--- src/rtl/cmd_arb.sv ---
// -----------------------------------------------------------------------------
// cmd_arb
//   Round-robin arbiter and sequencer that shares one 3-byte command processor
//   between NREQ requesters. The winner's opcode and operands are latched at
//   grant, streamed to the processor as three back-to-back byte strobes, and
//   the processor's result is returned to the winner with a one-cycle done
//   pulse. Bad opcodes and processor timeouts finish with err=1, result=0.
//
// Parameters
//   NREQ     number of requesters (2..8)
//   TIMEOUT  maximum cycles spent waiting for the processor (4..255)
//
// Ports
//   clk          system clock, rising edge
//   res          asynchronous active-low reset
//   req          per-requester pending flag (level)
//   req_cmd      opcode of requester i in [8i+7:8i]
//   req_a        operand A, same packing
//   req_b        operand B, same packing
//   gnt          one-hot grant, SEND_CMD through DONE inclusive
//   done         one-cycle pulse to the owning requester
//   result       returned result, held until the next done
//   err          abort flag, valid with done
//   din_pro      byte to processor
//   en_din_pro   byte strobe to processor
//   dout_pro     processor result
//   en_dout_pro  processor result strobe (only honoured while waiting)
// -----------------------------------------------------------------------------
module cmd_arb #(
  parameter int NREQ    = 4,
  parameter int TIMEOUT = 64
) (
  input  logic              clk,
  input  logic              res,
  input  logic [NREQ-1:0]   req,
  input  logic [8*NREQ-1:0] req_cmd,
  input  logic [8*NREQ-1:0] req_a,
  input  logic [8*NREQ-1:0] req_b,
  output logic [NREQ-1:0]   gnt,
  output logic [NREQ-1:0]   done,
  output logic [7:0]        result,
  output logic              err,
  output logic [7:0]        din_pro,
  output logic              en_din_pro,
  input  logic [7:0]        dout_pro,
  input  logic              en_dout_pro
);

  localparam int         PW       = (NREQ > 1) ? $clog2(NREQ) : 1;
  localparam logic [7:0] TMO_LAST = 8'(TIMEOUT - 1);

  typedef enum logic [2:0] {
    S_IDLE,
    S_SEND_CMD,
    S_SEND_A,
    S_SEND_B,
    S_WAIT,
    S_DONE
  } state_t;

  state_t        state, state_nx;
  logic [PW-1:0] ptr;       // round-robin start position
  logic [PW-1:0] owner;     // requester currently being served
  logic [PW-1:0] win_idx;
  logic          win_found;
  logic          win_ok;
  logic [7:0]    win_cmd, win_a, win_b;
  logic [7:0]    a_q, b_q;
  logic [7:0]    timer;

  // (base + off) modulo NREQ, for off in 0..NREQ
  function automatic logic [PW-1:0] wrap_inc(input logic [PW-1:0] base, input int off);
    int sum;
    sum = int'(base) + off;
    if (sum >= NREQ) sum = sum - NREQ;
    return PW'(sum);
  endfunction

  function automatic logic [NREQ-1:0] onehot(input logic [PW-1:0] idx);
    logic [NREQ-1:0] v;
    v      = '0;
    v[idx] = 1'b1;
    return v;
  endfunction

  // First pending requester at or after the pointer, wrapping around.
  always_comb begin : p_arb
    // NOTE: every variable written here gets a default first, so no path can
    // leave it unassigned and infer a latch.
    win_found = 1'b0;
    win_idx   = ptr;
    for (int i = 0; i < NREQ; i++) begin
      if (!win_found && req[wrap_inc(ptr, i)]) begin
        win_found = 1'b1;
        win_idx   = wrap_inc(ptr, i);
      end
    end
  end

  assign win_cmd = req_cmd[{win_idx, 3'b000} +: 8];
  assign win_a   = req_a[{win_idx, 3'b000} +: 8];
  assign win_b   = req_b[{win_idx, 3'b000} +: 8];
  assign win_ok  = (win_cmd >= 8'h0A) && (win_cmd <= 8'h0D);

  always_comb begin : p_next
    state_nx = state;
    case (state)
      S_IDLE:     if (win_found) state_nx = win_ok ? S_SEND_CMD : S_DONE;
      S_SEND_CMD: state_nx = S_SEND_A;
      S_SEND_A:   state_nx = S_SEND_B;
      S_SEND_B:   state_nx = S_WAIT;
      // A strobe in the final timer cycle still wins over the timeout.
      S_WAIT:     if (en_dout_pro || (timer == TMO_LAST)) state_nx = S_DONE;
      S_DONE:     state_nx = S_IDLE;
      default:    state_nx = S_IDLE;
    endcase
  end

  always_ff @(posedge clk or negedge res) begin : p_state
    // NOTE: sequential state uses non-blocking assignments so every register
    // samples pre-edge values regardless of statement order.
    if (!res) state <= S_IDLE;
    else      state <= state_nx;
  end

  // All outputs are registered: they are computed from the transition being
  // taken so they appear in the cycle the new state is entered.
  always_ff @(posedge clk or negedge res) begin : p_data
    if (!res) begin
      ptr        <= '0;
      owner      <= '0;
      a_q        <= '0;
      b_q        <= '0;
      timer      <= '0;
      gnt        <= '0;
      done       <= '0;
      result     <= '0;
      err        <= 1'b0;
      din_pro    <= '0;
      en_din_pro <= 1'b0;
    end else begin
      done       <= '0;
      din_pro    <= '0;
      en_din_pro <= 1'b0;
      case (state)
        S_IDLE: begin
          if (win_found) begin
            owner <= win_idx;
            gnt   <= onehot(win_idx);
            a_q   <= win_a;
            b_q   <= win_b;
            if (win_ok) begin
              // The opcode goes out straight from the request bus.
              din_pro    <= win_cmd;
              en_din_pro <= 1'b1;
            end else begin
              done   <= onehot(win_idx);
              result <= 8'h00;
              err    <= 1'b1;
            end
          end
        end
        S_SEND_CMD: begin
          din_pro    <= a_q;
          en_din_pro <= 1'b1;
        end
        S_SEND_A: begin
          din_pro    <= b_q;
          en_din_pro <= 1'b1;
        end
        S_SEND_B: timer <= '0;
        S_WAIT: begin
          timer <= timer + 8'd1;
          if (state_nx == S_DONE) begin
            done   <= onehot(owner);
            result <= en_dout_pro ? dout_pro : 8'h00;
            err    <= !en_dout_pro;
          end
        end
        S_DONE: begin
          gnt <= '0;
          ptr <= wrap_inc(owner, 1);
        end
        default: ;
      endcase
    end
  end

endmodule

--- config.mk ---
export PLATFORM = asap7
export DESIGN_NAME = cmd_arb
export DESIGN_NICKNAME = d
export VERILOG_FILES = /design/src/rtl/cmd_arb.sv
export SDC_FILE = /design/constraint.sdc
export NUM_CORES = 1
export LEC_CHECK = 0
export BUFFER_PORTS_ARGS = -buffer_cell BUFx4_ASAP7_75t_R
export CORE_ASPECT_RATIO = 1.75
export CORE_UTILIZATION = 40
export CORNER = WC
export CTS_CLUSTER_SIZE = 16
export DETAILED_ROUTE_END_ITERATION = 8
export PLACE_DENSITY = 0.66
export SYNTH_ARGS = -nofsm -noshare
export SYNTH_HDL_FRONTEND = slang
export SYNTH_SLANG_ARGS = --single-unit
--- constraint.sdc ---
# times in ps, capacitances in fF
create_clock -name clk -period 760 [get_ports clk]
set_input_delay 228 -clock clk [delete_from_list [all_inputs] [get_ports clk]]
set_output_delay 228 -clock clk [all_outputs]
set_load 1 [all_outputs]
--- asap7_excerpts/config.mk ---
# Some lines of asap7/config.mk
# A value set with ?= is a default, which the design's own settings replace.
export DONT_USE_CELLS          = *x1p*_ASAP7* *xp*_ASAP7*
export DONT_USE_CELLS          += SDF* ICG*
export IO_PLACER_H             ?= M4
export IO_PLACER_V             ?= M5
export PLACE_DENSITY ?= 0.60
export MIN_ROUTING_LAYER       ?= M2
export MIN_CLK_ROUTING_LAYER   ?= M4
export MAX_ROUTING_LAYER       ?= M7
--- asap7_excerpts/tech.lef ---
# Some lines of asap7/lef/asap7_tech_1x_201209.lef
LAYER M1
  TYPE ROUTING ;
  DIRECTION VERTICAL ;
  PITCH 0.036 ;
  WIDTH 0.018 ;
END M1
LAYER M2
  TYPE ROUTING ;
  DIRECTION HORIZONTAL ;
  WIDTH 0.018 ;
  PITCH 0.045 0.036 ;
END M2
LAYER M3
  TYPE ROUTING ;
  DIRECTION VERTICAL ;
  PITCH 0.036 ;
  WIDTH 0.018 ;
END M3
LAYER M4
  TYPE ROUTING ;
  DIRECTION HORIZONTAL ;
  PITCH 0.048 ;
  WIDTH 0.024 ;
END M4
LAYER M5
  TYPE ROUTING ;
  DIRECTION VERTICAL ;
  PITCH 0.048 ;
  WIDTH 0.024 ;
END M5
LAYER M6
  TYPE ROUTING ;
  DIRECTION HORIZONTAL ;
  PITCH 0.064 ;
  WIDTH 0.032 ;
END M6
LAYER M7
  TYPE ROUTING ;
  DIRECTION VERTICAL ;
  PITCH 0.064 ;
  WIDTH 0.032 ;
  TYPE ROUTING ;
  DIRECTION VERTICAL ;
END M7
# Some lines of asap7/lef/asap7sc7p5t_28_R_1x_220121a.lef
SITE asap7sc7p5t
  CLASS CORE ;
  SIZE 0.054 BY 0.270 ;
END asap7sc7p5t
--- asap7_excerpts/setRC.tcl ---
# Some lines of asap7/setRC.tcl
# Resistance in kohm and capacitance in fF, per um of wire. Final timing uses extracted values instead.
set_layer_rc -layer M2 -resistance 4.62311E-02 -capacitance 1.84542E-01
set_layer_rc -layer M3 -resistance 3.63251E-02 -capacitance 1.53955E-01
set_layer_rc -layer M4 -resistance 2.03083E-02 -capacitance 1.89434E-01
set_layer_rc -layer M5 -resistance 1.93005E-02 -capacitance 1.71593E-01
set_layer_rc -layer M6 -resistance 1.18619E-02 -capacitance 1.76146E-01
set_layer_rc -layer M7 -resistance 1.25311E-02 -capacitance 1.47030E-01
set_wire_rc -signal -resistance 3.23151E-02 -capacitance 1.73323E-01
set_wire_rc -clock -resistance 5.13971E-02 -capacitance 1.44549E-01
--- asap7_excerpts/cells.lib ---
/* An excerpt, not the whole library; the values are those that the flow read. It holds, for a
   selection of cell families, the type with the most instances after synthesis of run 1. It also
   covers part of the worst setup path after synthesis of run 1. Some of that path's arcs have their
   delay table, with only the index points near the path's slews and loads. Of an arc's conditions,
   only those that set its delay on the path are kept. Further tables are examples, with their first
   few index points only. Units and nominal conditions, the same in each file, are given once. Other
   cells, attributes and tables are omitted. */
/* asap7/lib/NLDM/asap7sc7p5t_AO_RVT_SS_nldm_211120.lib.gz */
library (asap7sc7p5t_AO_RVT_SS_nldm_211120) {
  delay_model : table_lookup;
  capacitive_load_unit (1,ff);
  leakage_power_unit : "1pW";
  time_unit : "1ps";
  voltage_unit : "1V";
  nom_temperature : 100;
  nom_voltage : 0.63;
  operating_conditions (PVT_0P63V_100C) {
    process : 1;
    temperature : 100;
    voltage : 0.63;
  }
  lu_table_template (delay_template_7x7_x1) {
    variable_1 : input_net_transition;
    variable_2 : total_output_net_capacitance;
  }
  cell (AO21x1_ASAP7_75t_R) {
    area : 0.08748;
    leakage_power () {
      value : 1595.57;
    }
    pin (Y) {
      direction : output;
      function : "(A1 * A2) + (B)";
      max_capacitance : 46.08;
    }
    pin (A1) {
      direction : input;
      capacitance : 0.514506;
    }
    pin (A2) {
      direction : input;
      capacitance : 0.528252;
    }
    pin (B) {
      direction : input;
      capacitance : 0.529141;
    }
  }
  cell (AO221x1_ASAP7_75t_R) {
    area : 0.1458;
    pin (Y) {
      direction : output;
      function : "(A1 * A2) + (B1 * B2) + (C)";
      max_capacitance : 46.08;
      timing () {
        related_pin : "A2";
        timing_sense : positive_unate;
        timing_type : combinational;
        when : "(A1 * !B1 * !B2 * !C)";
        cell_rise (delay_template_7x7_x1) {
          index_1 ("10, 20");
          index_2 ("1.44, 2.88");
          values ( \
            "44.6127, 54.8704", \
            "47.2351, 57.4805" \
          );
        }
      }
    }
    pin (A1) {
      direction : input;
      capacitance : 0.437155;
    }
    pin (A2) {
      direction : input;
      capacitance : 0.404668;
    }
    pin (B1) {
      direction : input;
      capacitance : 0.483656;
    }
    pin (B2) {
      direction : input;
      capacitance : 0.451061;
    }
    pin (C) {
      direction : input;
      capacitance : 0.447895;
    }
  }
  cell (AO32x1_ASAP7_75t_R) {
    area : 0.11664;
    pin (Y) {
      direction : output;
      function : "(A1 * A2 * A3) + (B1 * B2)";
      max_capacitance : 46.08;
      timing () {
        related_pin : "A2";
        timing_sense : positive_unate;
        timing_type : combinational;
        when : "(A1 * A3 * B1 * !B2)";
        cell_rise (delay_template_7x7_x1) {
          index_1 ("10, 20, 40");
          index_2 ("0.72, 1.44, 2.88");
          values ( \
            "34.0297, 39.9348, 50.2149", \
            "36.5737, 42.472, 52.7516", \
            "41.4981, 47.4199, 57.7068" \
          );
        }
      }
    }
    pin (A1) {
      direction : input;
      capacitance : 0.466978;
    }
    pin (A2) {
      direction : input;
      capacitance : 0.382854;
    }
    pin (A3) {
      direction : input;
      capacitance : 0.431154;
    }
    pin (B1) {
      direction : input;
      capacitance : 0.415392;
    }
    pin (B2) {
      direction : input;
      capacitance : 0.373094;
    }
  }
}
/* asap7/lib/NLDM/asap7sc7p5t_INVBUF_RVT_SS_nldm_220122.lib.gz */
library (asap7sc7p5t_INVBUF_RVT_SS_nldm_211120) {
  lu_table_template (delay_template_7x7_x1) {
    variable_1 : input_net_transition;
    variable_2 : total_output_net_capacitance;
  }
  cell (BUFx6f_ASAP7_75t_R) {
    area : 0.1458;
    pin (Y) {
      direction : output;
      function : "A";
      max_capacitance : 184.32;
      timing () {
        related_pin : "A";
        timing_sense : positive_unate;
        timing_type : combinational;
        cell_rise (delay_template_7x7_x1) {
          index_1 ("20, 40, 80");
          index_2 ("5.76, 11.52");
          values ( \
            "29.8465, 36.5101", \
            "36.4116, 43.1712", \
            "45.89, 52.7456" \
          );
        }
        cell_fall (delay_template_7x7_x1) {
          index_1 ("10, 20, 40");
          index_2 ("2.88, 5.76, 11.52");
          values ( \
            "25.3251, 28.6431, 34.2268", \
            "28.8082, 32.1925, 37.8381", \
            "35.6888, 39.0962, 44.7122" \
          );
        }
      }
    }
    pin (A) {
      direction : input;
      capacitance : 1.11924;
    }
  }
  cell (INVx1_ASAP7_75t_R) {
    area : 0.04374;
    leakage_power () {
      value : 707.158;
    }
    pin (Y) {
      direction : output;
      function : "!A";
      max_capacitance : 46.08;
    }
    pin (A) {
      direction : input;
      capacitance : 0.578766;
    }
  }
}
/* asap7/lib/NLDM/asap7sc7p5t_OA_RVT_SS_nldm_211120.lib.gz */
library (asap7sc7p5t_OA_RVT_SS_nldm_211120) {
  lu_table_template (delay_template_7x7_x1) {
    variable_1 : input_net_transition;
    variable_2 : total_output_net_capacitance;
  }
  cell (OA211x2_ASAP7_75t_R) {
    area : 0.11664;
    pin (Y) {
      direction : output;
      function : "(A1 * B * C) + (A2 * B * C)";
      max_capacitance : 92.16;
      timing () {
        related_pin : "B";
        timing_sense : positive_unate;
        timing_type : combinational;
        when : "(A1 * A2 * C)";
        cell_fall (delay_template_7x7_x1) {
          index_1 ("10, 20");
          index_2 ("1.44, 2.88");
          values ( \
            "54.3689, 60.5942", \
            "57.5715, 63.7942" \
          );
        }
      }
    }
    pin (A1) {
      direction : input;
      capacitance : 0.452518;
    }
    pin (A2) {
      direction : input;
      capacitance : 0.481403;
    }
    pin (B) {
      direction : input;
      capacitance : 0.364942;
    }
    pin (C) {
      direction : input;
      capacitance : 0.375156;
    }
  }
}
/* asap7/lib/NLDM/asap7sc7p5t_SEQ_RVT_SS_nldm_220123.lib */
library (asap7sc7p5t_SEQ_RVT_SS_nldm_220123) {
  power_lut_template (passive_power_template_7x1) {
    variable_1 : input_transition_time;
  }
  cell (DFFASRHQNx1_ASAP7_75t_R) {
    area : 0.37908;
    leakage_power () {
      value : 4004.39;
    }
    pin (QN) {
      direction : output;
      function : "IQN";
      max_capacitance : 46.08;
    }
    pin (CLK) {
      direction : input;
      capacitance : 0.433982;
      internal_power () {
        when : "(!D * !RESETN * !SETN * !QN)";
        rise_power (passive_power_template_7x1) {
          index_1 ("5, 10, 20");
          values ( \
            "0.212268, 0.210696, 0.208206" \
          );
        }
      }
    }
    pin (D) {
      direction : input;
      capacitance : 0.527811;
    }
    pin (RESETN) {
      direction : input;
      capacitance : 0.704025;
    }
    pin (SETN) {
      direction : input;
      capacitance : 1.02641;
    }
    ff (IQN,IQNN) {
      clear : "!SETN";
      clocked_on : "CLK";
      next_state : "!D";
      preset : "!RESETN";
    }
  }
}
/* asap7/lib/NLDM/asap7sc7p5t_SIMPLE_RVT_SS_nldm_211120.lib.gz */
library (asap7sc7p5t_SIMPLE_RVT_SS_nldm_211120) {
  lu_table_template (delay_template_7x7_x1) {
    variable_1 : input_net_transition;
    variable_2 : total_output_net_capacitance;
  }
  cell (AND2x2_ASAP7_75t_R) {
    area : 0.08748;
    leakage_power () {
      value : 2258.46;
    }
    pin (Y) {
      direction : output;
      function : "(A * B)";
      max_capacitance : 92.16;
    }
    pin (A) {
      direction : input;
      capacitance : 0.447496;
    }
    pin (B) {
      direction : input;
      capacitance : 0.490388;
    }
  }
  cell (NOR2x1_ASAP7_75t_R) {
    area : 0.08748;
    leakage_power () {
      value : 1352.53;
    }
    pin (Y) {
      direction : output;
      function : "(!A * !B)";
      max_capacitance : 46.08;
      timing () {
        related_pin : "A";
        timing_sense : negative_unate;
        timing_type : combinational;
        cell_rise (delay_template_7x7_x1) {
          index_1 ("5, 10, 20, 40");
          index_2 ("1.44, 2.88, 5.76");
          values ( \
            "18.5948, 27.7935, 46.1048", \
            "20.2614, 29.4979, 47.8339", \
            "23.1218, 32.4145, 50.7577", \
            "27.9085, 37.6717, 56.067" \
          );
        }
      }
    }
    pin (A) {
      direction : input;
      capacitance : 0.940205;
    }
    pin (B) {
      direction : input;
      capacitance : 0.955654;
    }
  }
  cell (OR3x1_ASAP7_75t_R) {
    area : 0.08748;
    pin (Y) {
      direction : output;
      function : "(A) + (B) + (C)";
      max_capacitance : 46.08;
      timing () {
        related_pin : "C";
        timing_sense : positive_unate;
        timing_type : combinational;
        cell_fall (delay_template_7x7_x1) {
          index_1 ("5, 10");
          index_2 ("0.72, 1.44");
          values ( \
            "43.1336, 48.6578", \
            "44.2832, 49.8127" \
          );
        }
      }
    }
    pin (A) {
      direction : input;
      capacitance : 0.549179;
    }
    pin (B) {
      direction : input;
      capacitance : 0.510903;
    }
    pin (C) {
      direction : input;
      capacitance : 0.511424;
    }
  }
}
; Word-level counts from Yosys, hierarchy flattened
; Cells that the tools add are included.
; W data, S select, Z words.
[word_totals]
elab_cells = 120
memories = 0
ff_bits = 57
romBits = 0
ram_bits = 0
out_inout_bits = 26
latchBits = 0
input_bits = 111
[op_classes]
bitwise_logic = 0
n_mux = 51
magnitude_cmp = 15
shift = 3
multipliers = 0
div_mod_pow = 0
eq_ne = 10
reduce_logical = 19
addsub = 10
[ops]
columns = operator, n
row1 = $shiftx A32 B6 Y8, 3
row2 = $mux W8, 6
row3 = $pmux W8 S2, 2
row4 = $pmux W8 S3, 1
row5 = $lt A2 B3 Y1 const B, 6
row6 = $mux W2, 9
row7 = $mux W4, 4
row8 = $pmux W4 S2, 2
row9 = $mux W1, 15
row10 = $pmux W3 S5, 1
row11 = $ge A3 B3 Y1 const B, 4
row12 = $sub A2 B1 Y2 const B, 5
row13 = $eq A3 B3 Y1 const B, 3
row14 = $mux W3, 3
row15 = $add A8 B1 Y8 const B, 1
row16 = $bmux W1 S2, 4
row17 = $eq A8 B6 Y1 const B, 1
row18 = $ge A8 B4 Y1 const B, 1
row19 = $le A8 B4 Y1 const B, 1
row20 = $add A2 B1 Y3 const B, 2
row21 = $add A2 B2 Y3 const B, 2
row22 = $eq A3 B2 Y1 const B, 2
row23 = $logic_and A1 B1 Y1, 6
row24 = $ne A2 B2 Y1 const B, 3
row25 = 12 further kinds, 21

; Longest topological paths before layout
; Gate-level depths: netlist of run 1.
[logic_depth]
ltp_word = 23
depth_mapped = 10
ltp_nobuf = 7

; Worst setup path after synthesis of run 1
; Ideal clock, no wire load.
[synth_path]
path_kind = input -> register
start = input req[0]
end = register done[0]
arrival_time_ps = 614.7
setup_time_ps = 33.0
n_path_buf = 3
required_time_ps = 727.0
stages = 10
slack_ps = 112.3
path_cell_list = OR3x1 -> OA211x2 -> BUFx6f -> NOR2x1 -> BUFx6f -> AO211x2 -> AO221x1 -> AO21x2 -> AO32x1 -> BUFx3
[synth_via]
elab_chain_len = 21
word_cells_on_any_way = 39
classes_between = order compare: 4 / eq/ne: 1 / shift: 1 / mux: 25 / reduce/logical: 8
[synth_rtl]
columns = element, line_no
row1 = from (decl), 35  ; input logic [NREQ-1:0] req,
row2 = $bmux W1 S2, 93  ; if (!win_found && req[wrap_inc(ptr, i)]) begin
row3 = $mux W1 (not written as such), 93
row4 = $mux W1, 93
row5 = $logic_not A1 Y1, 93
row6 = $logic_and A1 B1 Y1, 93
row7 = $mux W1, 93
row8 = $logic_not A1 Y1, 93
row9 = $logic_and A1 B1 Y1, 93
row10 = (+4 left out), n/a
row11 = $shiftx A32 B6 Y8, 100  ; assign win_cmd = req_cmd[{win_idx, 3'b000} +: 8];
row12 = $ge A8 B4 Y1 or $le A8 B4 Y1 (tied branches), 103  ; assign win_ok = (win_cmd >= 8'h0A) && (win_cmd <= 8'h0D);
row13 = $logic_and A1 B1 Y1, 103
row14 = $mux W3 (2 in series), 108  ; S_IDLE: if (win_found) state_nx = win_ok ? S_SEND_CMD : S_DONE;
row15 = $pmux W3 S5, 107  ; case (state)
row16 = $eq A3 B3 Y1, 174  ; if (state_nx == S_DONE) begin
row17 = $mux W4, 174
row18 = $pmux W4 S2 (*), 145  ; case (state)
row19 = to (signal assigned), 157  ; done <= onehot(win_idx);
row20 = to (signal assigned), 175  ; done <= onehot(owner);
row21 = to (decl), 40  ; output logic [NREQ-1:0] done,
; Every way passes the cells marked *; elsewhere a longest branch is shown, timed or not. The select of a mux whose other input is x is not followed.
; A chain may end at the register's enable or synchronous reset.

; Final worst setup path of run 1
[layout_path]
start = input req[1]
end = register result[6]
[layout_via]
elab_chain_len = 21
word_cells_on_any_way = 34
classes_between = order compare: 2 / eq/ne: 4 / shift: 1 / mux: 19 / reduce/logical: 8
[layout_rtl]
columns = element, line_no
row1 = $bmux W1 S2, 93
row2 = $mux W1 (not written as such), 93
row3 = $mux W1, 93
row4 = $logic_not A1 Y1, 93
row5 = $logic_and A1 B1 Y1, 93
row6 = $mux W1, 93
row7 = $logic_not A1 Y1, 93
row8 = $logic_and A1 B1 Y1, 93
row9 = (+4 left out), n/a
row10 = $shiftx A32 B6 Y8, 100
row11 = $ge A8 B4 Y1 or $le A8 B4 Y1 (tied branches), 103
row12 = $logic_and A1 B1 Y1, 103
row13 = $mux W3 (2 in series), 108
row14 = $pmux W3 S5, 107
row15 = $eq A3 B3 Y1, 174
row16 = $ne A2 B2 Y1 (no line), n/a
row17 = $reduce_and A4 Y1 (no line) (*), n/a
row18 = to (signal assigned), 176  ; result <= en_dout_pro ? dout_pro : 8'h00;
row19 = to (decl), 41  ; output logic [7:0] result,
; Marks and branches as above.

; Use of the excerpt's cells after synthesis of run 1
[synth_cell_usage]
columns = cell, n, total_area_um2
row1 = DFFASRHQNx1, 57, 21.608
row2 = AO21x1, 55, 4.811
row3 = INVx1, 49, 2.143
row4 = AND2x2, 30, 2.624
row5 = NOR2x1, 24, 2.100
row6 = AO32x1, 16, 1.866
row7 = OR3x1, 12, 1.050
row8 = OA211x2, 5, 0.583
row9 = AO221x1, 4, 0.583
row10 = BUFx6f, 2, 0.292
row11 = types not in the excerpt (20), 124, 13.982
row12 = all cells, 378, 51.642

; Cell delays on the worst setup path before layout of run 1
; Ideal clock, no wire load.
[synth_path_start]
path_kind = input -> register
input_arrival_ps = 228.0
[synth_path_arcs]
columns = cell, pins, edges, input_slew_ps, load_cap_fF, cell_delay_ps, out_arrival_ps
row1 = OR3x1, C -> Y, fall -> fall, 0.0, 0.36, 39.2, 267.2
row2 = OA211x2, B -> Y, fall -> fall, 16.8, 1.12, 55.1, 322.4
row3 = BUFx6f, A -> Y, fall -> fall, 22.9, 4.49, 31.7, 354.0
row4 = NOR2x1, A -> Y, fall -> rise, 15.0, 1.91, 24.7, 378.8
row5 = BUFx6f, A -> Y, rise -> rise, 37.8, 7.29, 37.5, 416.3
row6 = AO211x2, A2 -> Y, rise -> rise, 24.0, 0.91, 40.7, 456.9
row7 = AO221x1, A2 -> Y, rise -> rise, 17.4, 1.45, 46.7, 503.6
row8 = AO21x2, A2 -> Y, rise -> rise, 32.0, 3.81, 46.9, 550.5
row9 = AO32x1, A2 -> Y, rise -> rise, 35.0, 0.59, 39.2, 589.6
row10 = BUFx3, A -> Y, rise -> rise, 20.9, 0.53, 25.1, 614.7
[synth_path_end]
arrival_time_ps = 614.7
required_time_ps = 727.0
slack_ps = 112.3

==> results.rst, run 1 <==
.. list-table::
   :header-rows: 1

   * - Metric
     - Value
   * - Status
     - complete, no violations
   * - Number of sinks on the clock net
     - 57
   * - Final Cell Area
     - 70.8 sq um
   * - Final-report setup violation count
     - 0
   * - Nets@finish
     - 666
   * - Total inserted antenna cells
     - 0
   * - Largest driver fanout on the critical path
     - 20
   * - WP data required
     - 816 ps
   * - Critical path data arrival time
     - 689 ps
   * - Remaining max-slew budget at the tightest pin
     - 20.9%
   * - Final period demand of the worst path
     - 633 ps
   * - Gp weighted congestion
     - 0.526
   * - Hold-fix buffers, CTS
     - 0
   * - Most common cell after layout, fill and taps aside
     - BUFx4_ASAP7_75t_R
   * - Startpoint type of the worst setup path
     - input pin
   * - Number of setup buffers added after CTS
     - 0
   * - Wire length of the first global-routing pass
     - 1970 um
   * - Clock Tree Root
     - BUFx4_ASAP7_75t_R
   * - Via count of the first global-routing pass
     - 4,308
   * - Distinct cell type count of the synthesized netlist
     - 30
   * - Number of buffers inserted by port buffering
     - 136
   * - Post-Syn Area per Cell
     - 0.137 sq um
   * - Synth Instances
     - 378
   * - Standby leakage power
     - 739 nW
   * - Crit-path slowest cell
     - NAND2x1_ASAP7_75t_R
   * - Highest-count cells in the layout ignoring fill and taps
     - 145 x BUFx4_ASAP7_75t_R, 57 x DFFASRHQNx1_ASAP7_75t_R, 57 x TIEHIx1_ASAP7_75t_R
   * - Sequential fraction of the synthesis area
     - 41.8%
   * - Kind of cell with the highest combined delay on the critical path
     - compound AO/OA/AOI/OAI gates
   * - Global-route total usage across every layer
     - 8.60%
   * - Overall power consumption
     - 0.000399 W
   * - Antenna-violating nets left
     - 0
   * - Buffering stage count on the worst path with inverters included
     - 2
   * - H-Tree Level Count
     - 3
   * - Max Clock Freq
     - 1580 MHz
   * - Number of search-and-repair iterations in the first detailed-routing pass
     - 3
   * - Count of pins over their slew limit
     - 0
   * - Grt total ovfl
     - 0
   * - Fillers
     - 710
   * - Buffer levels on the longest clock path
     - 2
   * - Period Utilization, post-route
     - 83.2%
   * - Setup repair after global routing missed its margin
     - no
   * - Max IR drop VDD
     - 1480 uV
   * - Clk slew on worst S/H paths
     - 30 ps
   * - Clock buffer count from CTS
     - 9
   * - Register bit total from synthesis
     - 57
   * - Total vias in the final route
     - 4,230
   * - Post-layout util
     - 55.9%
   * - Worst min-delay path category
     - register to register
   * - Crit end category
     - register
   * - Average wire per standard cell
     - 1.82 um
   * - Final hold viol count
     - 0
   * - Max-Cap Viols
     - 0
   * - Series of cell instances along the critical path
     - BUFx4 > OR3x1 > OA211x2 > NOR2x1 > BUFx3 > AOI211x1 > AO221x1 > NAND2x1 > AO21x1
   * - Largest net degree at the start of global routing
     - 58
   * - Initial cell density of the core
     - 40.8%
   * - Cell Area, Synth
     - 51.6 sq um
   * - Post-Route Skew
     - 5.72 ps
   * - Core area
     - 127 sq um
   * - Clock tree from TritonCTS
     - built
   * - Post-DP HPWL
     - 992 um
   * - Top-Level Pins
     - 137
   * - Slew at the pin closest to its max-slew limit
     - 253 ps
   * - Number of warnings reported in the yosys synthesis log
     - 1
   * - Total Die Area
     - 180 sq um
   * - Via density
     - 6.31
   * - Final routed DRC violation total
     - 0
   * - Starting DRC count in detailed routing
     - 108
   * - Die Y
     - 17.0 um
   * - Area added between synthesis and finish
     - 37.1%
   * - Placement Rows
     - 55
   * - X dimension of the die
     - 10.6 um
   * - Routed Wire Length
     - 1220 um
   * - Post-place instance area
     - 69.0 sq um
   * - Kind of critical path
     - input pin to register
   * - Clock insertion delay at the later pin of the skew report
     - 88 ps
   * - Setup TNS
     - 0 ps
   * - Worst path max stage delay
     - 73 ps
   * - Share of final-layout standard cells stronger than drive strength 1
     - 40.9%
   * - Total power per unit cell area
     - 5630 mW/mm^2
   * - Post_cts resized
     - 0
metal layers:
metal  wire [um]  GRT usage, %  up-vias
M1             -             -     1646
M2           383          15.6     2268
M3           645          18.7      241
M4           100          3.46       75
M5            88          4.25        0
M6             0             0        0
M7             0             0        -
flip-flops by register name, indices dropped and copies added (netlist names), 3 cells and up:
register  flops
b_q           8
result        8
gnt           4
done          4
timer         8
din_pro       8
state         3
a_q           8
report_power, final:
group | switching, W | leakage [nW] | internal (W)
Combinational | 0.000105 | 587 | 0.000115
Clock | 0.0000237 | 30.5 | 0.0000320
Sequential | 0.0000220 | 122 | 0.000100
Total | 0.000151 | 739 | 0.000247
area by class of cell:
| type | count | area [sq um] | area share [%] |
|---|---|---|---|
| flip-flops and latches | 57 | 21.6 | 30.5 |
| repair buffers | 140 | 14.2 | 20.0 |
| clock buffers | 15 | 1.72 | 2.43 |
| clock inverters | 1 | 0.0729 | 0.103 |
| well taps | 110 | 3.21 | 4.53 |
| inverters | 49 | 2.14 | 3.03 |
| multi-input cells | 241 | 25.4 | 35.8 |
| tie cells | 57 | 2.49 | 3.52 |
stage by stage:
step | setup slack (ps) | hold slack (ps) | instances
floorplan | 112 | 84.4 | 434
global placement | 47.2 | 86.6 | 654
detailed placement | 39.2 | 87.3 | 654
CTS | 134 | 82.5 | 670
global route | 117 | 82.8 | 670
finish | 127 | 81.4 | 670
cell families (layout without fill, tap and decap cells):
family                 Yosys count  in the layout  synth area share (%)
AND/OR/NAND/NOR                109            109                  18.9
AO/OA/AOI/OAI                  131            131                  30.0
flip-flops                      57             57                  41.8
other                            1             57                0.0847
buffers and inverters           79            205                  8.92
XOR/XNOR                         1              1                 0.311
synthesized netlist by cell type:
master                    n  share of area, %
OR3x1_ASAP7_75t_R        12               2.0
OA21x2_ASAP7_75t_R        9               1.8
AO21x2_ASAP7_75t_R        1              0.20
AOI21x1_ASAP7_75t_R       6               1.4
AO21x1_ASAP7_75t_R       55               9.3
AOI22x1_ASAP7_75t_R       1              0.28
AO211x2_ASAP7_75t_R       4               1.8
OAI22x1_ASAP7_75t_R       7               2.0
OR4x1_ASAP7_75t_R         5              0.99
TIEHIx1_ASAP7_75t_R       1             0.085
AND4x1_ASAP7_75t_R        3              0.59
OAI21x1_ASAP7_75t_R       3              0.68
OA22x2_ASAP7_75t_R        1              0.28
NAND2x1_ASAP7_75t_R      11               1.9
OR2x2_ASAP7_75t_R         6               1.0
XOR2x2_ASAP7_75t_R        1              0.31
AND3x1_ASAP7_75t_R       15               2.5
OA211x2_ASAP7_75t_R       5               1.1
AO221x1_ASAP7_75t_R       4               1.1
BUFx3_ASAP7_75t_R         9               1.5
OR5x1_ASAP7_75t_R         3              0.68
BUFx2_ASAP7_75t_R        19               2.7
AO222x2_ASAP7_75t_R      16               5.4
AND2x2_ASAP7_75t_R       30               5.1
NOR2x1_ASAP7_75t_R       24               4.1
BUFx6f_ASAP7_75t_R        2              0.56
AO32x1_ASAP7_75t_R       16               3.6
DFFASRHQNx1_ASAP7_75t_R  57                42
INVx1_ASAP7_75t_R        49               4.2
AOI211x1_ASAP7_75t_R      3               1.0
final timing paths:
kind | startpoint | endpoint | slack (ps) | depth (start not counted)
max in group asynchronous | res | a_q[3] | 523 | 1
min reg2reg | b_q[6] | din_pro[6] | 81 | 1
max | req[1] | result[6] | 127 | 9
max reg2reg | ptr[1] | result[6] | 174 | 8
min in group asynchronous | res | result[2] | 176 | 1
min | b_q[6] | din_pro[6] | 81 | 1
(Power assumes the default switching activity.)
==> run 2: changes to the inputs <==
- ABC_AREA: not set -> 1
- PLACE_DENSITY: 0.66 -> 0.68
- clock period: 760 -> 519 ps (I/O delays scaled with it)
==> run 2 against run 1 <==
  * The run now ends with negative setup slack unresolved
  * Register-to-register slack worse by 330 ps
  * Non-clock buffer count is 90 higher
  * Synthesized cell count is 23% higher
  * Synthesized area is 16% higher
  * Routed wire length is 29% higher
  * Critical endpoint is now result[4]
  * Highest routed layer unchanged
==> results.rst, run 2 <==
.. list-table::
   :header-rows: 1

   * - Metric
     - Value
   * - Largest cells by area after synthesis
     - DFFASRHQNx1_ASAP7_75t_R 36%, NAND2x1_ASAP7_75t_R 7.9%, OAI21x1_ASAP7_75t_R 7.8%, NOR2x1_ASAP7_75t_R 6.0%, INVx1_ASAP7_75t_R 5.8%
   * - Register bit total from synthesis
     - 57
   * - Most common cell after layout, fill and taps aside
     - BUFx4_ASAP7_75t_R
   * - Count of pins over their slew limit
     - 0
   * - Average wire per standard cell
     - 1.81 um
   * - Routed Wire Length
     - 1570 um
   * - Worst path max stage delay
     - 98 ps
   * - Setup crit end
     - result[4]
   * - Post-place instance area
     - 83.8 sq um
   * - Final hold viol count
     - 0
   * - Share of final-layout standard cells stronger than drive strength 1
     - 42.7%
   * - Initial cell density of the core
     - 40.9%
   * - Number of search-and-repair iterations in the first detailed-routing pass
     - 4
   * - Kind of critical path
     - register to register
   * - Top_reg_cell synth
     - DFFASRHQNx1_ASAP7_75t_R
   * - Most common cell type on the critical path
     - OAI21x1_ASAP7_75t_R
   * - Length in cells of the worst reg-to-reg path
     - 17
   * - Largest net degree at the start of global routing
     - 58
   * - Worst R2R Setup Slack
     - -161 ps
   * - Grt total ovfl
     - 0
   * - Critical path origin
     - ptr[0]
   * - Worst R2R End
     - result[4]
   * - Clock tree from TritonCTS
     - built
   * - Top-Level Pins
     - 137
   * - Placement Rows
     - 59
   * - Number of sinks on the clock net
     - 57
   * - Core area
     - 146 sq um
   * - Total vias in the final route
     - 5,105
   * - Post-DP HPWL
     - 1260 um
   * - Setup TNS
     - -5079 ps
   * - Period Utilization, post-route
     - 131%
   * - Most common cell in the synthesized netlist
     - INVx1_ASAP7_75t_R
   * - Final Cell Area
     - 91.1 sq um
   * - Crit-path slowest cell
     - DFFASRHQNx1_ASAP7_75t_R
   * - H-Tree Level Count
     - 3
   * - Final routed DRC violation total
     - 0
   * - Antenna-violating nets left
     - 0
   * - Max-Cap Viols
     - 0
   * - Crit path setup slack, layout
     - -161 ps
   * - Setup repair after global routing missed its margin
     - yes
   * - Max Clock Freq
     - 1470 MHz
   * - Crit end category
     - register
   * - Clock Tree Root
     - BUFx4_ASAP7_75t_R
   * - Global-route total usage across every layer
     - 9.48%
   * - Clk slew on worst S/H paths
     - 33 ps
   * - Worst Setup Slack post-DPL
     - -210 ps
   * - Async S/R FF share, synth
     - 100%
   * - Via density
     - 5.89
   * - Final period demand of the worst path
     - 680 ps
   * - Wire length of the first global-routing pass
     - 2450 um
   * - Status
     - finished, violations left
   * - Series of cell instances along the critical path
     - BUFx6f > XOR2x2 > BUFx6f > OAI21x1 > NAND2x1 > BUFx3 > OAI21x1 > NAND2x1 > NOR2x2 > NOR2x2 > BUFx3 > NAND3x1 > NAND2x1 > NOR2x1 > AOI21x1 > OAI21x1 > OAI21x1
   * - Sequential fraction of the synthesis area
     - 36.1%
   * - Cell Area, Synth
     - 59.9 sq um
   * - Top cell type by total area after synthesis
     - DFFASRHQNx1_ASAP7_75t_R
   * - Post-Syn Area per Cell
     - 0.128 sq um
   * - Post-synthesis simple-gate area fraction
     - 25.9%
   * - Worst min-delay path category
     - register to register
   * - Total Die Area
     - 205 sq um
   * - Arithmetic-cell share of the synthesized area counting full adders, half adders and majority gates
     - 0%
   * - Post-Route Skew
     - 6.33 ps
   * - Remaining max-slew budget at the tightest pin
     - 36.5%
   * - Clock buffer count from CTS
     - 9
   * - Compound-gate portion of the synthesized area
     - 27.0%
   * - Top cells by count, synth
     - 80 x INVx1_ASAP7_75t_R, 57 x DFFASRHQNx1_ASAP7_75t_R, 54 x NAND2x1_ASAP7_75t_R, 41 x NOR2x1_ASAP7_75t_R, 40 x OAI21x1_ASAP7_75t_R
   * - Violations in the final reports
     - negative setup slack
   * - Tightest hold margin
     - 81.4 ps
   * - Startpoint type of the worst setup path
     - register
   * - Hold-fix buffers, CTS
     - 0
   * - Area added between synthesis and finish
     - 52.2%
   * - Highest-count cells in the layout ignoring fill and taps
     - 145 x BUFx4_ASAP7_75t_R, 75 x INVx1_ASAP7_75t_R, 57 x DFFASRHQNx1_ASAP7_75t_R, 57 x TIEHIx1_ASAP7_75t_R, 50 x NAND2x1_ASAP7_75t_R
   * - Gp weighted congestion
     - 0.536
   * - Worst R2R Start
     - ptr[0]
   * - Synthesized-area fraction occupied by xor and xnor cells
     - 1.07%
   * - Starting DRC count in detailed routing
     - 94
   * - Number of warnings reported in the yosys synthesis log
     - 1
   * - Via count of the first global-routing pass
     - 5,258
   * - Slew at the pin closest to its max-slew limit
     - 203 ps
   * - Die Y
     - 18.2 um
   * - Largest driver fanout on the critical path
     - 8
   * - Area share of the largest cell type after synthesis
     - 36.1%
   * - Largest family of logic cells by synthesized area
     - compound AO/OA/AOI/OAI gates
   * - Synth Instances
     - 466
   * - X dimension of the die
     - 11.2 um
   * - Fillers
     - 807
   * - Clock insertion delay at the later pin of the skew report
     - 90 ps
   * - WP data required
     - 575 ps
   * - Total inserted antenna cells
     - 0
   * - Number of buffers inserted by port buffering
     - 136
   * - Distinct cell type count of the synthesized netlist
     - 35
   * - Nets@finish
     - 855
   * - Buffer levels on the longest clock path
     - 2
   * - Critical path data arrival time
     - 735 ps
   * - Final-report setup violation count
     - 42
==> run 2: cell count changes in the layout (fill, tap and decap cells not counted), moves of 11 or more <==
cell and change:
INVx1_ASAP7_75t_R +26, NAND2x2_ASAP7_75t_R +11, BUFx3_ASAP7_75t_R +14, AOI21x1_ASAP7_75t_R +20, NAND2x1_ASAP7_75t_R +39, BUFx6f_ASAP7_75t_R +27
BUFx2_ASAP7_75t_R +40, AND2x2_ASAP7_75t_R -19, NOR2x2_ASAP7_75t_R +13, OAI21x1_ASAP7_75t_R +37, AO222x2_ASAP7_75t_R -16, AO21x1_ASAP7_75t_R -26
==> run 2: how the worst min path moves through the flow <==
stage	slack, ps	from	depth (start not counted)	to
after global routing	83	a_q[6]	1	din_pro[6]
after CTS	81	a_q[5]	1	din_pro[5]
final	81	a_q[5]	1	din_pro[5]
after detailed placement	83	result[5]	1	result[5]
after global placement	82	result[5]	1	result[5]
after floorplan	79	b_q[4]	1	din_pro[4]
==> run 2: metrics by stage <==
stage,utilization (%),instances
2_1_floorplan,-,522
3_3_place_gp,57.3,822
3_5_place_dp,57.3,822
4_1_cts,61.1,860
5_1_grt,62.3,867
6_report,62.3,867
==> run 2: final cells by class <==
class | instances | area (sq um) | share of cell area [%]
timing repair inverter | 2 | 0.190 | 0.208
clock buffer | 12 | 1.50 | 1.65
multi-input combinational | 305 | 33.9 | 37.2
timing repair buffer | 230 | 23.8 | 26.1
inverter | 82 | 3.88 | 4.26
sequential | 57 | 21.6 | 23.7
tie | 57 | 2.49 | 2.74
tap | 118 | 3.44 | 3.78
clock inverter | 4 | 0.394 | 0.432
==> run 2: cell families after synthesis <==
group           Yosys count
flops                    57
xor+xnor                  4
other cells               1
buf+inv                 104
compound gates          141
simple gates            159
==> run 2: what timing repair did <==
item,CTS,global route
setup endpoints to repair,42,42
pin swaps,34,31
gates resized for setup,55,37
setup buffers,18,11
gates cloned,6,1
==> run 2: routing by layer <==
metal / GRT usage, % / routed length (um) / share of wire [%] / up-vias
M1: - / - / - / 2033
M5: 3.85 / 88 / 5.6 / 0
M6: 0 / 0 / 0 / 0
M2: 16.7 / 458 / 29 / 2705
M7: 0 / 0 / 0 / -
M3: 22.7 / 904 / 58 / 285
M4: 2.26 / 121 / 7.7 / 82
==> run 2: worst max-delay path: cells and delay by family (launching register included) <==
| kind | cells | cell delay (ps) |
|---|---|---|
| AND/OR/NAND/NOR | 7 | 172 |
| AO/OA/AOI/OAI | 5 | 164 |
| buffers and inverters | 4 | 147 |
| flip-flops | 1 | 98 |
| XOR/XNOR | 1 | 59 |
Power of run 2 is not shown: default switching activity piles up to over one toggle a cycle in this logic, so the estimate is an artifact.
==> run 3: changes to the inputs <==
- PLACE_DENSITY: 0.68 -> 0.65
- clock period: 519 -> 695 ps (I/O delays scaled with it)
==> run 3 against run 2 <==
  * The flow now finishes without violations
  * Setup slack better by 190 ps
  * Global-route usage shrank 0.47 points
  * Flip-flop and latch count stayed put
  * Critical path depth decreased by 3
  * Fmax rose by 1.5%
  * Hold slack lost 2.3 ps
  * Sequential share of layout area grew 1.6 points
  * Via count decreased by 3.3%
==> results.rst, run 3 (synthesized netlist as in run 2, its figures left out) <==
.. list-table::
   :header-rows: 1

   * - Metric
     - Value
   * - Worst path max stage delay
     - 124 ps
   * - Gp weighted congestion
     - 0.564
   * - Final hold viol count
     - 0
   * - Wire length on M2
     - 447 um
   * - Status
     - complete, no violations
   * - Core area
     - 146 sq um
   * - Number of sinks on the clock net
     - 57
   * - Via count of the first global-routing pass
     - 4,987
   * - Antenna-violating nets left
     - 0
   * - Total M4 wirelength after detailed routing
     - 130 um
   * - Worst min-delay path category
     - register to register
   * - Highest-count cells in the layout ignoring fill and taps
     - 145 x BUFx4_ASAP7_75t_R, 76 x INVx1_ASAP7_75t_R, 57 x DFFASRHQNx1_ASAP7_75t_R, 57 x TIEHIx1_ASAP7_75t_R, 51 x NAND2x1_ASAP7_75t_R
   * - Kind of critical path
     - register to register
   * - Area added between synthesis and finish
     - 42.7%
   * - Top-Level Pins
     - 137
   * - Final-report setup violation count
     - 0
   * - Post-layout util
     - 58.4%
   * - Final routed DRC violation total
     - 0
   * - Remaining max-slew budget at the tightest pin
     - 26.7%
   * - Wire length of the first global-routing pass
     - 2330 um
   * - Slew at the pin closest to its max-slew limit
     - 235 ps
   * - Total Die Area
     - 205 sq um
   * - Routed Wire Length
     - 1480 um
   * - Grt total ovfl
     - 0
   * - Placement Rows
     - 59
   * - Number of buffers inserted by port buffering
     - 136
   * - Series of cell instances along the critical path
     - XOR2x2 > OAI21x1 > NAND2x2 > NOR2x2 > NAND3x2 > NOR2x2 > AOI21x1 > BUFx6f > NAND2x1 > INVx2 > BUFx3 > NAND2x1 > AND4x1 > AOI21x1
   * - Detailed-routed wire length on M3
     - 818 um
   * - Kind of cell with the highest combined delay on the critical path
     - simple AND/OR/NAND/NOR gates
   * - WP data required
     - 755 ps
   * - Total inserted antenna cells
     - 0
   * - Final period demand of the worst path
     - 670 ps
   * - Global-route total usage across every layer
     - 9.01%
   * - Clock insertion delay at the later pin of the skew report
     - 89 ps
   * - Initial cell density of the core
     - 40.9%
   * - Average wire per standard cell
     - 1.79 um
   * - X dimension of the die
     - 11.2 um
   * - Max-Cap Viols
     - 0
   * - Largest net degree at the start of global routing
     - 58
   * - Worst Setup Slack post-DPL
     - -68.0 ps
   * - Clk slew on worst S/H paths
     - 31 ps
   * - Count of pins over their slew limit
     - 0
   * - Hold-fix buffers, CTS
     - 0
   * - Post-DP HPWL
     - 1220 um
   * - Crit path setup slack, layout
     - 25.3 ps
   * - Buffering stage count on the worst path with inverters included
     - 3
   * - H-Tree Level Count
     - 3
   * - Most common cell after layout, fill and taps aside
     - BUFx4_ASAP7_75t_R
   * - Buffer levels on the longest clock path
     - 2
   * - Max Clock Freq
     - 1490 MHz
   * - Share of final-layout standard cells stronger than drive strength 1
     - 38.0%
   * - Via density
     - 5.95
   * - Total vias in the final route
     - 4,936
   * - Largest driver fanout on the critical path
     - 13
   * - Fillers
     - 804
   * - Setup TNS
     - 0 ps
   * - Startpoint type of the worst setup path
     - register
   * - Clock Tree Root
     - BUFx4_ASAP7_75t_R
   * - Crit-path slowest cell
     - DFFASRHQNx1_ASAP7_75t_R
   * - Critical path data arrival time
     - 729 ps
   * - Crit end category
     - register
   * - Period Utilization, post-route
     - 96.4%
   * - Clock buffer count from CTS
     - 9
   * - Post-Route Skew
     - 5.69 ps
   * - Number of search-and-repair iterations in the first detailed-routing pass
     - 4
   * - Setup repair after global routing missed its margin
     - yes
   * - Tightest hold margin
     - 79.1 ps
   * - Die Y
     - 18.2 um
   * - Nets@finish
     - 817
   * - Starting DRC count in detailed routing
     - 111
   * - Clock tree from TritonCTS
     - built
## run 3: routing by layer
layer	share of wire, %	track usage, %
M4	8.8	2.56
M7	0	0
M3	55	21.0
M5	5.7	3.61
M6	0	0
M2	30	16.3
## run 3: stage by stage
step | instance area [sq um] | std cells
after floorplan | 63.0 | 522
after global placement | 82.4 | 803
after detailed placement | 82.4 | 803
after CTS | 84.4 | 820
after global routing | 85.5 | 829
final | 85.5 | 829
## run 3: repair_timing
action | CTS | global route
gates resized for setup | 0 | 6
cloned | 0 | 1
endpoints found under the setup margin | 12 | 13
setup buffers | 1 | 8
pin swaps | 0 | 16
## run 3: cell type report
class                      instances  area, sq um  share of cell area [%]
multi-input combinational        304         33.0                    38.6
sequential                        57         21.6                    25.3
timing repair buffer             195         19.4                    22.7
inverter                          82         3.73                    4.37
tap                              118         3.44                    4.03
tie                               57         2.49                    2.92
clock buffer                      13         1.57                    1.84
clock inverter                     3        0.248                   0.290
## run 3: worst paths after layout
kind / startpoint / to / slack (ps) / depth (start not counted)
setup / recovery: ptr[1] / b_q[0] / 25 / 14
hold / removal: a_q[7] / din_pro[7] / 79 / 1
setup reg to reg: ptr[1] / b_q[0] / 25 / 14
hold reg to reg: a_q[7] / din_pro[7] / 79 / 1
max in group asynchronous: res / timer[1] / 473 / 1
min in group asynchronous: res / b_q[4] / 157 / 1
Power of run 3 is left out for the same reason.
